### config.mk
export PLATFORM = ihp-sg13g2
export DESIGN_NAME = encoder_pn_rr
export DESIGN_NICKNAME = d
export VERILOG_FILES = /design/src/rtl/encoder_pn_rr.sv
export SDC_FILE = /design/constraint.sdc
export NUM_CORES = 1
export LEC_CHECK = 0
export ABC_AREA = 1
export ABC_CLOCK_PERIOD_IN_PS = 1800
export BUFFER_PORTS_ARGS = -buffer_cell sg13g2_buf_4
export CAP_MARGIN = 40
export CORE_MARGIN = 18
export CORE_UTILIZATION = 35
export DETAILED_ROUTE_END_ITERATION = 16
export PLACE_DENSITY = 0.54
export SLEW_MARGIN = 10
export SYNTH_ARGS = -nofsm -noshare
export SYNTH_HDL_FRONTEND = slang
export SYNTH_SLANG_ARGS = --single-unit
### constraint.sdc
create_clock -name iClk -period 1.8 [get_ports iClk]
set_input_delay 0 -clock iClk [delete_from_list [all_inputs] [get_ports iClk]]
set_output_delay 0 -clock iClk [all_outputs]
set_load 0.02 [all_outputs]
### src/rtl/encoder_pn_rr.sv
// -----------------------------------------------------------------------------
// encoder_pn_rr
//   Parametrised N-to-log2(N) encoder. The result is held in a one-entry output
//   register and is passed on through a valid/ready handshake. Two grant modes:
//   fixed priority (the highest set index wins) and round-robin (a rotating
//   pointer shares the grant among simultaneous requests).
//
// Ports
//   iClk    in   1  clock, rising edge
//   iRst_n  in   1  asynchronous active-low reset
//   iValid  in   1  upstream vector present on iData
//   oReady  out  1  vector can be accepted this cycle
//   iData   in   N  request vector, bit k = line Dk
//   iMode   in   1  0 = fixed priority, 1 = round-robin
//   oValid  out  1  oData/oNone/oMulti hold a result
//   iReady  in   1  downstream consumes the result this cycle
//   oData   out  W  encoded index of the granted line
//   oNone   out  1  accepted vector was all zero
//   oMulti  out  1  accepted vector had more than one bit set
// -----------------------------------------------------------------------------
module encoder_pn_rr #(
    parameter  int N = 8,
    localparam int W = $clog2(N)
) (
    input  logic         iClk,
    input  logic         iRst_n,
    input  logic         iValid,
    output logic         oReady,
    input  logic [N-1:0] iData,
    input  logic         iMode,
    output logic         oValid,
    input  logic         iReady,
    output logic [W-1:0] oData,
    output logic         oNone,
    output logic         oMulti
);

    localparam logic [W:0]   NW   = (W+1)'(N);
    localparam logic [W-1:0] NM1  = W'(N-1);
    localparam logic [N-1:0] ONE  = N'(1);

    logic         r_valid;
    logic [W-1:0] r_data;
    logic         r_none;
    logic         r_multi;
    logic [W-1:0] r_ptr;

    logic           w_accept;
    logic           w_none;
    logic           w_multi;
    logic [W-1:0]   w_fixed_idx;
    logic [2*N-1:0] w_dbl;
    logic [N-1:0]   w_rot;
    logic [W-1:0]   w_off;
    logic [W:0]     w_sum;
    logic [W:0]     w_wrap;
    logic [W-1:0]   w_rr_idx;
    logic [W-1:0]   w_idx;
    logic [W-1:0]   w_ptr_next;

    assign oReady   = !r_valid || iReady;
    assign w_accept = iValid && oReady;

    assign w_none   = (iData == '0);
    // Clearing the lowest set bit leaves something only if two or more were set.
    assign w_multi  = |(iData & (iData - ONE));

    // Fixed priority: later (higher) indices overwrite earlier ones.
    always_comb begin
        w_fixed_idx = '0;
        for (int k = 0; k < N; k++) begin
            if (iData[k]) w_fixed_idx = W'(k);
        end
    end

    // Round-robin: rotate the request vector so that line r_ptr lands at bit 0,
    // find the lowest set bit there, then map the offset back modulo N.
    // Doubling the vector makes the rotation a plain right shift.
    assign w_dbl = {iData, iData} >> r_ptr;
    assign w_rot = w_dbl[N-1:0];

    always_comb begin
        w_off = '0;
        for (int j = N - 1; j >= 0; j--) begin
            if (w_rot[j]) w_off = W'(j);
        end
    end

    // r_ptr and w_off are both below N, so one conditional subtract suffices.
    assign w_sum    = {1'b0, r_ptr} + {1'b0, w_off};
    assign w_wrap   = (w_sum >= NW) ? (w_sum - NW) : w_sum;
    assign w_rr_idx = w_wrap[W-1:0];

    always_comb begin
        w_idx = '0;
        if (!w_none) begin
            w_idx = iMode ? w_rr_idx : w_fixed_idx;
        end
    end

    // Wrap at N-1 rather than at 2^W-1 so unused codes are never reached.
    assign w_ptr_next = (w_idx == NM1) ? '0 : (w_idx + 1'b1);

    always_ff @(posedge iClk or negedge iRst_n) begin
        if (!iRst_n) begin
            r_valid <= 1'b0;
            r_data  <= '0;
            r_none  <= 1'b0;
            r_multi <= 1'b0;
            r_ptr   <= '0;
        end else begin
            if (w_accept) begin
                r_valid <= 1'b1;
                r_data  <= w_idx;
                r_none  <= w_none;
                r_multi <= w_multi;
                if (iMode && !w_none) begin
                    r_ptr <= w_ptr_next;
                end
            end else if (r_valid && iReady) begin
                r_valid <= 1'b0;
            end
        end
    end

    assign oValid = r_valid;
    assign oData  = r_data;
    assign oNone  = r_none;
    assign oMulti = r_multi;

endmodule

==> impl_metrics.py, run 1 <==
metrics = {
    "status": {
        "run_status": "complete, no violations",
    },
    "placed_design": {
        "routabilityCongestion": 0.509,
        "dpl-instance-area_sq_mm": 0.00224,
        "post-place-ws_ns": 0.0405,
        "place.detailed.hpwl_um": 3410,
        "portBuffers": 19,
        "dp_cells": 208,
    },
    "yosys": {
        "ys_seq_elements": 9,
        "synth-main-ff-cell": "sg13g2_dfrbpq_1",
        "synthesized_cell_area_sq_mm": 0.00196,
        "ys_top_cells_by_area": "sg13g2_dfrbpq_1 22%, sg13g2_nand2_1 20%, sg13g2_nand3_1 16%",
        "synth_cell_type_count": 23,
        "synthDominantCellAreaShare_pct": 22.5,
        "syn-mean-instance-area_sq_um": 10.6,
        "ys_seq_area_share_pct": 22.5,
        "synth.largest_area_cell": "sg13g2_dfrbpq_1",
        "post_synth_and_or_nand_nor_area_fraction_pct": 51.6,
        "total_number_of_yosys_warnings": 1,
        "syn_nets": 198,
        "synthMuxAreaShare_pct": 0,
        "synthXorXnorAreaFrac_pct": 2.22,
        "synth_comb_area_leader": "simple AND/OR/NAND/NOR gates",
        "compound_gate_fraction_of_synth_area_pct": 12.3,
        "synth_cells": 185,
    },
    "die": {
        "design.core.area_sq_mm": 0.00534,
        "fp.dieH_um": 111,
        "row_count": 19,
        "start_util_pct": 36.7,
        "pin_count": 20,
        "floorplan.tapcells": 0,
        "die_area_sq_mm": 0.0123,
        "die_width_um": 111,
    },
    "timing": {
        "final.hold.worst_slack_ns": 0.0241,
        "final_max_slew_viol_count": 0,
        "setup_violations": 0,
        "setup_tns_ns": 0,
        "timing_worst_slew_pin_value_ns": 0.204,
        "layout_min_cycle_time_ns": 1.65,
        "hold_viol_final": 0,
        "worst_slack_ns": 0.147,
        "slew_headroom_pct": 91.9,
        "drv_fanout": 0,
        "maxClockFrequency_ghz": 0.605,
        "clock-skew-final_ns": 0.000902,
        "timing.final.crit_share_pct": 91.8,
    },
    "clock_tree": {
        "cts_tree": "done",
        "cts_buffers": 3,
        "cts.hold.buffers_added": 0,
        "clock_tree.htree_level_count": 1,
        "cts.path.max_buffers": 2,
        "worst_skew_pair.late_latency_ns": 0.17,
        "path_clk_slew_ns": 0.04,
        "clock-sinks": 9,
        "clockRootBuffer": "sg13g2_buf_4",
    },
    "detailed_routing": {
        "num_vias": 1248,
        "post-route-drc-count": 0,
        "viasPerCell": 5.62,
        "final_routed_wire_length_divided_by_cell_count_um": 18.7,
        "detailedRoute.firstPassIterationCount": 4,
        "totalWireLength_um": 4160,
        "first_iter_violations": 63,
        "drtAntennaViolNets": 0,
    },
    "global_route": {
        "first_global_vias": 1175,
        "largest_net_degree_at_the_start_of_global_routing": 9,
        "antenna_found_initial": 0,
        "globalRoute.totalOverflow": 0,
        "first_pass_grt_wire_length_um": 6750,
        "globalRouteTotalUtil_pct": 4.78,
    },
    "finish": {
        "fin_nets": 236,
        "final_layout_size_suffix_gt1_share_pct": 22.1,
        "areaGrowthSynthToFinish_pct": 21.9,
        "layout.cells.most_common": "sg13g2_nand2_1",
        "final_util_pct": 44.7,
        "instances_no_fill": 222,
        "most-common-layout-cells": "51 x sg13g2_nand2_1, 34 x sg13g2_nand3_1, 23 x sg13g2_buf_4",
        "post-route-cell-area_sq_mm": 0.00239,
        "antenna_cells": 0,
    },
    "worst_setup_path": {
        "worst_setup_path_end_kind": "flip-flop",
        "critical_path_arrival_ns": 1.71,
        "worst-setup-path-type": "reg2reg",
        "worst_ep_required_time_ns": 1.85,
        "startpoint_type": "flip-flop",
        "worst-path-max-fanout": 8,
    },
    "power_and_ir_drop": {
        "power.ir.vdd_worst_uv": 15000,
        "cellPowerDensity_mw_per_mm2": 629,
        "power.static_leakage_nw": 193,
        "finalPower_mw": 1.50,
    },
    "worst_hold_path": {
        "hold_class": "in2async",
    },
    "job": {
        "max_cap_violations": 0,
    },
}
path summary, 6_finish.rpt:
path | from | end | slack, ns | depth (start not counted)
worst max-delay path | r_ptr[0]$_DFFE_PN0P_ | r_ptr[2]$_DFFE_PN0P_ | 0.15 | 18
worst min-delay path | iRst_n | oNone$_DFFE_PN0P_ | 0.02 | 1
worst max register to register | r_ptr[0]$_DFFE_PN0P_ | r_ptr[2]$_DFFE_PN0P_ | 0.15 | 18
worst min register to register | oMulti$_DFFE_PN0P_ | oMulti$_DFFE_PN0P_ | 0.30 | 2
max in group asynchronous | iRst_n | r_ptr[2]$_DFFE_PN0P_ | 1.56 | 2
min in group iClk | iValid | oValid$_DFFE_PN0P_ | 0.04 | 3
sequential cells by signal, summed over array words and instances, names as in the netlist:
register	count
oValid	1
oData	3
r_ptr	3
oNone	1
oMulti	1
per-layer routing:
metal   up-vias  global-route usage, %  wire length [um]
Metal1      678                      -                 -
Metal2      546                   13.3              2380
Metal3       24                   6.69              1640
Metal4        0                      0               144
Metal5        -                      0                 0
cells in the mapped netlist (2+ instances only):
cell type and count:
sg13g2_inv_1 21, sg13g2_xnor2_1 3, sg13g2_a21o_1 5, sg13g2_nand3_1 34
sg13g2_nand2_1 54, sg13g2_dfrbpq_1 9, sg13g2_a21oi_1 10, sg13g2_o21ai_1 8
sg13g2_and2_1 2, sg13g2_nand2_2 11, sg13g2_inv_2 2, sg13g2_nor2_1 13
sg13g2_nor2b_1 2, sg13g2_nand2b_1 2
report_power, final:
part	internal (mW)	total, mW	switching [mW]
combinational	0.429	0.999	0.569
clock	0.0628	0.111	0.0482
sequential	0.351	0.394	0.0429
total	0.843	1.50	0.660
repair_timing:
action,in CTS,in global routing
resized for setup,0,8
endpoints found under the setup margin,0,6
setup buffers,0,10
logic make-up (layout without fill, tap and decap cells):
family          after synthesis  in the layout
simple gates                122            122
xor+xnor                      3              3
compound gates               24             24
flops                         9              9
buf+inv                      27             64
worst max-delay path, cell delays in order (launching register included):
cell	delay, ns
sg13g2_dfrbpq_2	0.21
sg13g2_buf_8	0.09
sg13g2_nand2_1	0.06
sg13g2_nand3_1	0.11
sg13g2_a21oi_1	0.09
sg13g2_or2_1	0.12
sg13g2_nand2_1	0.08
sg13g2_inv_2	0.05
sg13g2_nand2_2	0.05
sg13g2_xnor2_1	0.10
sg13g2_nand3_1	0.06
sg13g2_buf_4	0.10
sg13g2_nand2_1	0.05
sg13g2_nand2_1	0.04
sg13g2_nand3_1	0.09
sg13g2_nor2b_1	0.09
sg13g2_nand2_1	0.07
sg13g2_nand3_1	0.04
sg13g2_nand2_1	0.04
final cells by class:
type	count	area, sq um
fillers	366	2950
multi-input cells	149	1320
flip-flops and latches	9	445
repair buffers	36	439
inverters	24	142
clock buffers	3	43.5
clock inverters	1	5.44
Power figures use the tool's default switching activity.
==> inputs of run 2 (changes only) <==
ABC_CLOCK_PERIOD_IN_PS = 2000   (was 1800)
clock period = 2 ns   (was 1.8 ns; I/O delays follow)
==> impl_metrics.py, run 2 (synthesis results as in run 1) <==
metrics = {
    "worst_setup_path": {
        "startpoint_type": "flip-flop",
        "crit-reg2reg-capture": "r_ptr[2]$_DFFE_PN0P_",
        "cp-endpoint": "r_ptr[2]$_DFFE_PN0P_",
        "r2r_setup_slack_ns": 0.21,
        "critical_path_arrival_ns": 1.84,
        "worst-path-max-fanout": 8,
        "max_stage_delay_ns": 0.26,
        "crit_path_start": "r_ptr[0]$_DFFE_PN0P_",
        "path_common_cell": "sg13g2_nand2_1",
        "ff2ff_path_depth": 19,
        "regToRegStartpoint": "r_ptr[0]$_DFFE_PN0P_",
        "path_cells": "buf_4 -> nand2_1 -> nand3_1 -> nand2_1 -> nand2_1 -> nand2_1 -> nand2_1 -> nand2_1 -> nand2_1 -> nand2_1 -> nand2_1 -> nand2_1 -> nand3_1 -> nand2_1 -> o21ai_1 -> nand3_1 -> nand2_2 -> nand3_1 -> nand2_1",
        "worst-setup-path-type": "reg2reg",
        "cp_slowest_cell": "sg13g2_dfrbpq_1",
        "worst_ep_required_time_ns": 2.05,
        "worst_setup_path_end_kind": "flip-flop",
    },
    "global_route": {
        "globalRouteTotalUtil_pct": 4.98,
        "largest_net_degree_at_the_start_of_global_routing": 9,
        "antenna_found_initial": 0,
        "global_route.usage.metal4_pct": 0,
        "gr-usage-metal2_pct": 13.6,
        "grtUsagemetal3_pct": 7.13,
        "globalRoute.totalOverflow": 0,
        "first_pass_grt_wire_length_um": 6980,
        "first_global_vias": 1201,
        "grt-busiest-layer": "Metal2",
    },
    "clock_tree": {
        "cts_tree": "done",
        "cts_buffers": 3,
        "clockRootBuffer": "sg13g2_buf_4",
        "worst_skew_pair.late_latency_ns": 0.16,
        "path_clk_slew_ns": 0.04,
        "cts.hold.buffers_added": 0,
        "clock_tree.htree_level_count": 1,
        "cts.path.max_buffers": 2,
        "clock-sinks": 9,
    },
    "detailed_routing": {
        "num_vias": 1223,
        "final_routed_wire_length_divided_by_cell_count_um": 18.9,
        "post-route-drc-count": 0,
        "totalWireLength_um": 4040,
        "first_iter_violations": 81,
        "route.metal4.wl_um": 33,
        "route.layer.metal2.wl_um": 2350,
        "detailedRoute.firstPassIterationCount": 4,
        "drtAntennaViolNets": 0,
        "viasPerCell": 5.71,
        "wl_metal3_um": 1660,
    },
    "placed_design": {
        "dp_cells": 207,
        "portBuffers": 19,
        "place.detailed.hpwl_um": 3380,
        "dpl-instance-area_sq_mm": 0.00220,
        "routabilityCongestion": 0.506,
    },
    "timing": {
        "timing.final.crit_share_pct": 89.5,
        "setup_tns_ns": 0,
        "drv_fanout": 0,
        "layout_min_cycle_time_ns": 1.79,
        "maxClockFrequency_ghz": 0.559,
        "timing_worst_slew_pin_value_ns": 0.216,
        "hold_viol_final": 0,
        "final_max_slew_viol_count": 0,
        "setup_repair_after_global_routing_missed_its_margin": "no",
        "clock-skew-final_ns": 0.00148,
        "slew_headroom_pct": 91.4,
        "setup_violations": 0,
    },
    "power_and_ir_drop": {
        "power_frac_clock_pct": 7.7,
        "comb_power_share_pct": 64.4,
        "cellPowerDensity_mw_per_mm2": 556,
        "internal_power_mw": 0.697,
        "power.static_leakage_nw": 199,
        "power.ir.vdd_worst_uv": 3780,
        "share_seq_of_total_power_pct": 27.8,
        "switch_share_pct": 44.8,
        "netSwitchingPower_mw": 0.567,
    },
    "worst_hold_path": {
        "hold_class": "in2async",
    },
    "finish": {
        "antenna_cells": 0,
        "post-route-cell-area_sq_mm": 0.00228,
        "fin_nets": 228,
        "final_layout_size_suffix_gt1_share_pct": 18.7,
        "areaGrowthSynthToFinish_pct": 16.1,
        "filler_cell_count": 369,
        "instances_no_fill": 214,
        "layout.cells.most_common": "sg13g2_nand2_1",
        "most-common-layout-cells": "54 x sg13g2_nand2_1, 34 x sg13g2_nand3_1, 23 x sg13g2_buf_4",
    },
    "die": {
        "floorplan.tapcells": 0,
        "start_util_pct": 36.7,
        "row_count": 19,
        "pin_count": 20,
        "fp.dieH_um": 111,
        "design.core.area_sq_mm": 0.00534,
        "die_width_um": 111,
        "die_area_sq_mm": 0.0123,
    },
    "status": {
        "run_status": "complete, no violations",
    },
    "job": {
        "max_cap_violations": 0,
    },
}
-- run 2: cell types whose count changed in the layout (fill, tap and decap cells not counted), sizes merged --
cell / change
buf: -8
-- run 2: worst min-delay path by stage --
stage	slack, ns	cells after the start	end	start
6_report	0.02	1	oData[0]$_DFFE_PN0P_	iRst_n
5_1_grt	0.02	1	oNone$_DFFE_PN0P_	iRst_n
4_1_cts	0.02	1	oData[0]$_DFFE_PN0P_	iRst_n
3_5_place_dp	0.20	1	oData[0]$_DFFE_PN0P_	iRst_n
3_3_place_gp	0.20	1	oData[0]$_DFFE_PN0P_	iRst_n
2_1_floorplan	0.1	0	oData[0]$_DFFE_PN0P_	iRst_n
-- run 2: critical path: cells and delay by family, from the launching register on --
kind	cells	cell delay [ns]
simple gates	17	1.05
flops	1	0.26
compound gates	1	0.19
buf+inv	1	0.16
-- run 2: what timing repair did --
item	4_1_cts	5_1_grt
gates resized for setup	0	1
setup buffers	0	3
setup endpoints to repair	0	1
-- run 2: area by class of cell --
class | count | area, sq um | area share [%]
inverters | 24 | 140 | 6.14
clock buffers | 3 | 43.5 | 1.91
clock inverters | 1 | 5.44 | 0.239
repair buffers | 28 | 350 | 15.4
flip-flops and latches | 9 | 441 | 19.4
multi-input cells | 149 | 1300 | 56.9
-- run 2: per-stage QoR --
| step | hold slack (ns) | util (%) | worst slack [ns] | power, mW |
|---|---|---|---|---|
| detailed placement | 0.199 | 41.2 | 0.157 | 1.15 |
| CTS | 0.0195 | 42.1 | 0.130 | 1.25 |
| global placement | 0.196 | 41.2 | 0.190 | 1.14 |
| floorplan | 0.0970 | - | 0.466 | 1.00 |
| finish | 0.0240 | 42.6 | 0.211 | 1.26 |
| global route | 0.0191 | 42.6 | 0.0109 | 1.39 |
-- run 2: power by group through the flow --
stage	Combinational (mW)	Clock [mW]	Sequential, mW
2_1_floorplan	0.645	0	0.356
3_3_place_gp	0.783	0	0.354
3_5_place_dp	0.794	0	0.355
4_1_cts	0.799	0.102	0.352
5_1_grt	0.920	0.111	0.358
6_report	0.814	0.0978	0.352
-- run 2: per-layer routing --
layer	part of all wire, %	vias to the layer above
Metal1	-	663
Metal2	58	548
Metal4	0.82	0
Metal3	41	12
Metal5	0	-
==> inputs of run 3 (changes only) <==
REMOVE_ABC_BUFFERS = 1   (was default)
==> impl_metrics.py, run 3 (synthesis results as in run 1) <==
metrics = {
    "finish": {
        "instances_no_fill": 215,
        "antenna_cells": 0,
        "most-common-layout-cells": "54 x sg13g2_nand2_1, 34 x sg13g2_nand3_1, 23 x sg13g2_buf_4",
        "post-route-cell-area_sq_mm": 0.00230,
        "areaGrowthSynthToFinish_pct": 17.1,
        "final_layout_size_suffix_gt1_share_pct": 19.5,
        "final_util_pct": 43.0,
        "fin_nets": 229,
        "filler_cell_count": 367,
        "layout.cells.most_common": "sg13g2_nand2_1",
    },
    "power_and_ir_drop": {
        "switch_share_pct": 44.6,
        "power.static_leakage_nw": 198,
        "power.ir.vdd_worst_uv": 17100,
        "power_frac_clock_pct": 7.8,
        "comb_power_share_pct": 64.9,
        "internal_power_mw": 0.701,
        "finalPower_mw": 1.27,
        "netSwitchingPower_mw": 0.566,
        "share_seq_of_total_power_pct": 27.3,
        "cellPowerDensity_mw_per_mm2": 552,
    },
    "detailed_routing": {
        "num_vias": 1207,
        "first_iter_violations": 52,
        "drtAntennaViolNets": 0,
        "detailedRoute.firstPassIterationCount": 4,
        "viasPerCell": 5.61,
        "post-route-drc-count": 0,
        "final_routed_wire_length_divided_by_cell_count_um": 19.5,
        "totalWireLength_um": 4190,
    },
    "worst_hold_path": {
        "hold_start": "iValid",
        "worst_hold_path.num_cells": 3,
        "worst_hold_path.endpoint": "oValid$_DFFE_PN0P_",
        "hold_class": "in2reg",
    },
    "timing": {
        "setup_repair_after_global_routing_missed_its_margin": "no",
        "drv_fanout": 0,
        "layout_min_cycle_time_ns": 1.77,
        "setup_violations": 0,
        "timing.final.crit_share_pct": 88.4,
        "worst_slack_ns": 0.231,
        "final_max_slew_viol_count": 0,
        "setup_tns_ns": 0,
        "final.hold.worst_slack_ns": 0.0256,
        "timing_worst_slew_pin_value_ns": 0.215,
        "maxClockFrequency_ghz": 0.565,
        "clock-skew-final_ns": 0.000949,
        "slew_headroom_pct": 91.4,
        "hold_viol_final": 0,
    },
    "die": {
        "fp.dieH_um": 111,
        "design.core.area_sq_mm": 0.00534,
        "die_area_sq_mm": 0.0123,
        "start_util_pct": 36.7,
        "die_width_um": 111,
        "row_count": 19,
        "floorplan.tapcells": 0,
        "pin_count": 20,
    },
    "placed_design": {
        "routabilityCongestion": 0.455,
        "dpl-instance-area_sq_mm": 0.00220,
        "dp_cells": 207,
        "post-place-ws_ns": 0.107,
        "portBuffers": 19,
        "place.detailed.hpwl_um": 3460,
    },
    "global_route": {
        "first_pass_grt_wire_length_um": 6830,
        "first_global_vias": 1198,
        "globalRoute.totalOverflow": 0,
        "globalRouteTotalUtil_pct": 4.75,
        "largest_net_degree_at_the_start_of_global_routing": 9,
        "antenna_found_initial": 0,
    },
    "worst_setup_path": {
        "r2r_setup_slack_ns": 0.23,
        "startpoint_type": "flip-flop",
        "worst-setup-path-type": "reg2reg",
        "crit-reg2reg-capture": "r_ptr[2]$_DFFE_PN0P_",
        "critical_path_arrival_ns": 1.82,
        "worst-path-max-fanout": 8,
        "worst_setup_path_end_kind": "flip-flop",
        "regToRegStartpoint": "r_ptr[1]$_DFFE_PN0P_",
        "worst_ep_required_time_ns": 2.05,
        "ff2ff_path_depth": 17,
    },
    "status": {
        "run_status": "complete, no violations",
    },
    "clock_tree": {
        "path_clk_slew_ns": 0.04,
        "worst_skew_pair.late_latency_ns": 0.17,
        "cts_buffers": 3,
        "clockRootBuffer": "sg13g2_buf_4",
        "clock-sinks": 9,
        "cts_tree": "done",
        "cts.path.max_buffers": 2,
        "clock_tree.htree_level_count": 1,
    },
    "job": {
        "max_cap_violations": 0,
    },
}
-- run 3: cell types whose count changed in the layout (fill, tap and decap cells not counted), sizes merged --
cell	delta
dlygate4sd3	+1
-- run 3: worst max-delay path by stage --
stage | from | to | slack (ns) | cells after the start
2_1_floorplan | r_ptr[0]$_DFFE_PN0P_ | r_ptr[2]$_DFFE_PN0P_ | 0.39 | 18
3_3_place_gp | r_ptr[0]$_DFFE_PN0P_ | r_ptr[2]$_DFFE_PN0P_ | 0.17 | 19
3_5_place_dp | r_ptr[0]$_DFFE_PN0P_ | r_ptr[2]$_DFFE_PN0P_ | 0.11 | 19
4_1_cts | r_ptr[0]$_DFFE_PN0P_ | r_ptr[2]$_DFFE_PN0P_ | 0.09 | 19
5_1_grt | r_ptr[0]$_DFFE_PN0P_ | r_ptr[2]$_DFFE_PN0P_ | 0.04 | 20
6_report | r_ptr[1]$_DFFE_PN0P_ | r_ptr[2]$_DFFE_PN0P_ | 0.23 | 17
-- run 3: final cells by class --
type	count	area, sq um	area share, %
inverter	24	140	6.09
clock inverter	1	5.44	0.237
timing repair buffer	29	368	16.0
clock buffer	3	43.5	1.90
multi-input combinational	149	1300	56.4
sequential	9	443	19.3
-- run 3: power by group through the flow --
| stage | clock network [mW] | registers [mW] | logic [mW] |
|---|---|---|---|
| 2_1_floorplan | 0 | 0.380 | 0.562 |
| 3_3_place_gp | 0 | 0.348 | 0.785 |
| 3_5_place_dp | 0 | 0.348 | 0.800 |
| 4_1_cts | 0.102 | 0.346 | 0.803 |
| 5_1_grt | 0.109 | 0.352 | 0.928 |
| 6_report | 0.0987 | 0.346 | 0.822 |
-- run 3: routing by layer --
| layer | up-vias | track usage (%) | routed length [um] |
|---|---|---|---|
| Metal3 | 17 | 7.57 | 1810 |
| Metal5 | - | 0 | 0 |
| Metal1 | 667 | - | - |
| Metal2 | 523 | 12.0 | 2300 |
| Metal4 | 0 | 0 | 70 |
-- run 3: what timing repair did --
action,in CTS,in global routing
endpoints found under the setup margin,0,2
setup buffers,0,3
resized for setup,0,2
hold endpoints to repair,0,2
hold buffers,0,1
-- run 3: worst max-delay path, stage by stage (launching register included) --
cell and delay, ns:
sg13g2_dfrbpq_1 0.24, sg13g2_buf_2 0.15, sg13g2_nand3_1 0.17, sg13g2_nand2_2 0.09, sg13g2_nand2_2 0.05, sg13g2_and2_1 0.10, sg13g2_nor2_2 0.08, sg13g2_nand2_2 0.07
sg13g2_nand2_2 0.03, sg13g2_xnor2_1 0.09, sg13g2_nand3_1 0.20, sg13g2_nand2_2 0.08, sg13g2_nand2_2 0.05, sg13g2_nand3_1 0.06, sg13g2_nand2_2 0.06, sg13g2_nand2_2 0.04
sg13g2_nand3_1 0.07, sg13g2_nand2_1 0.04
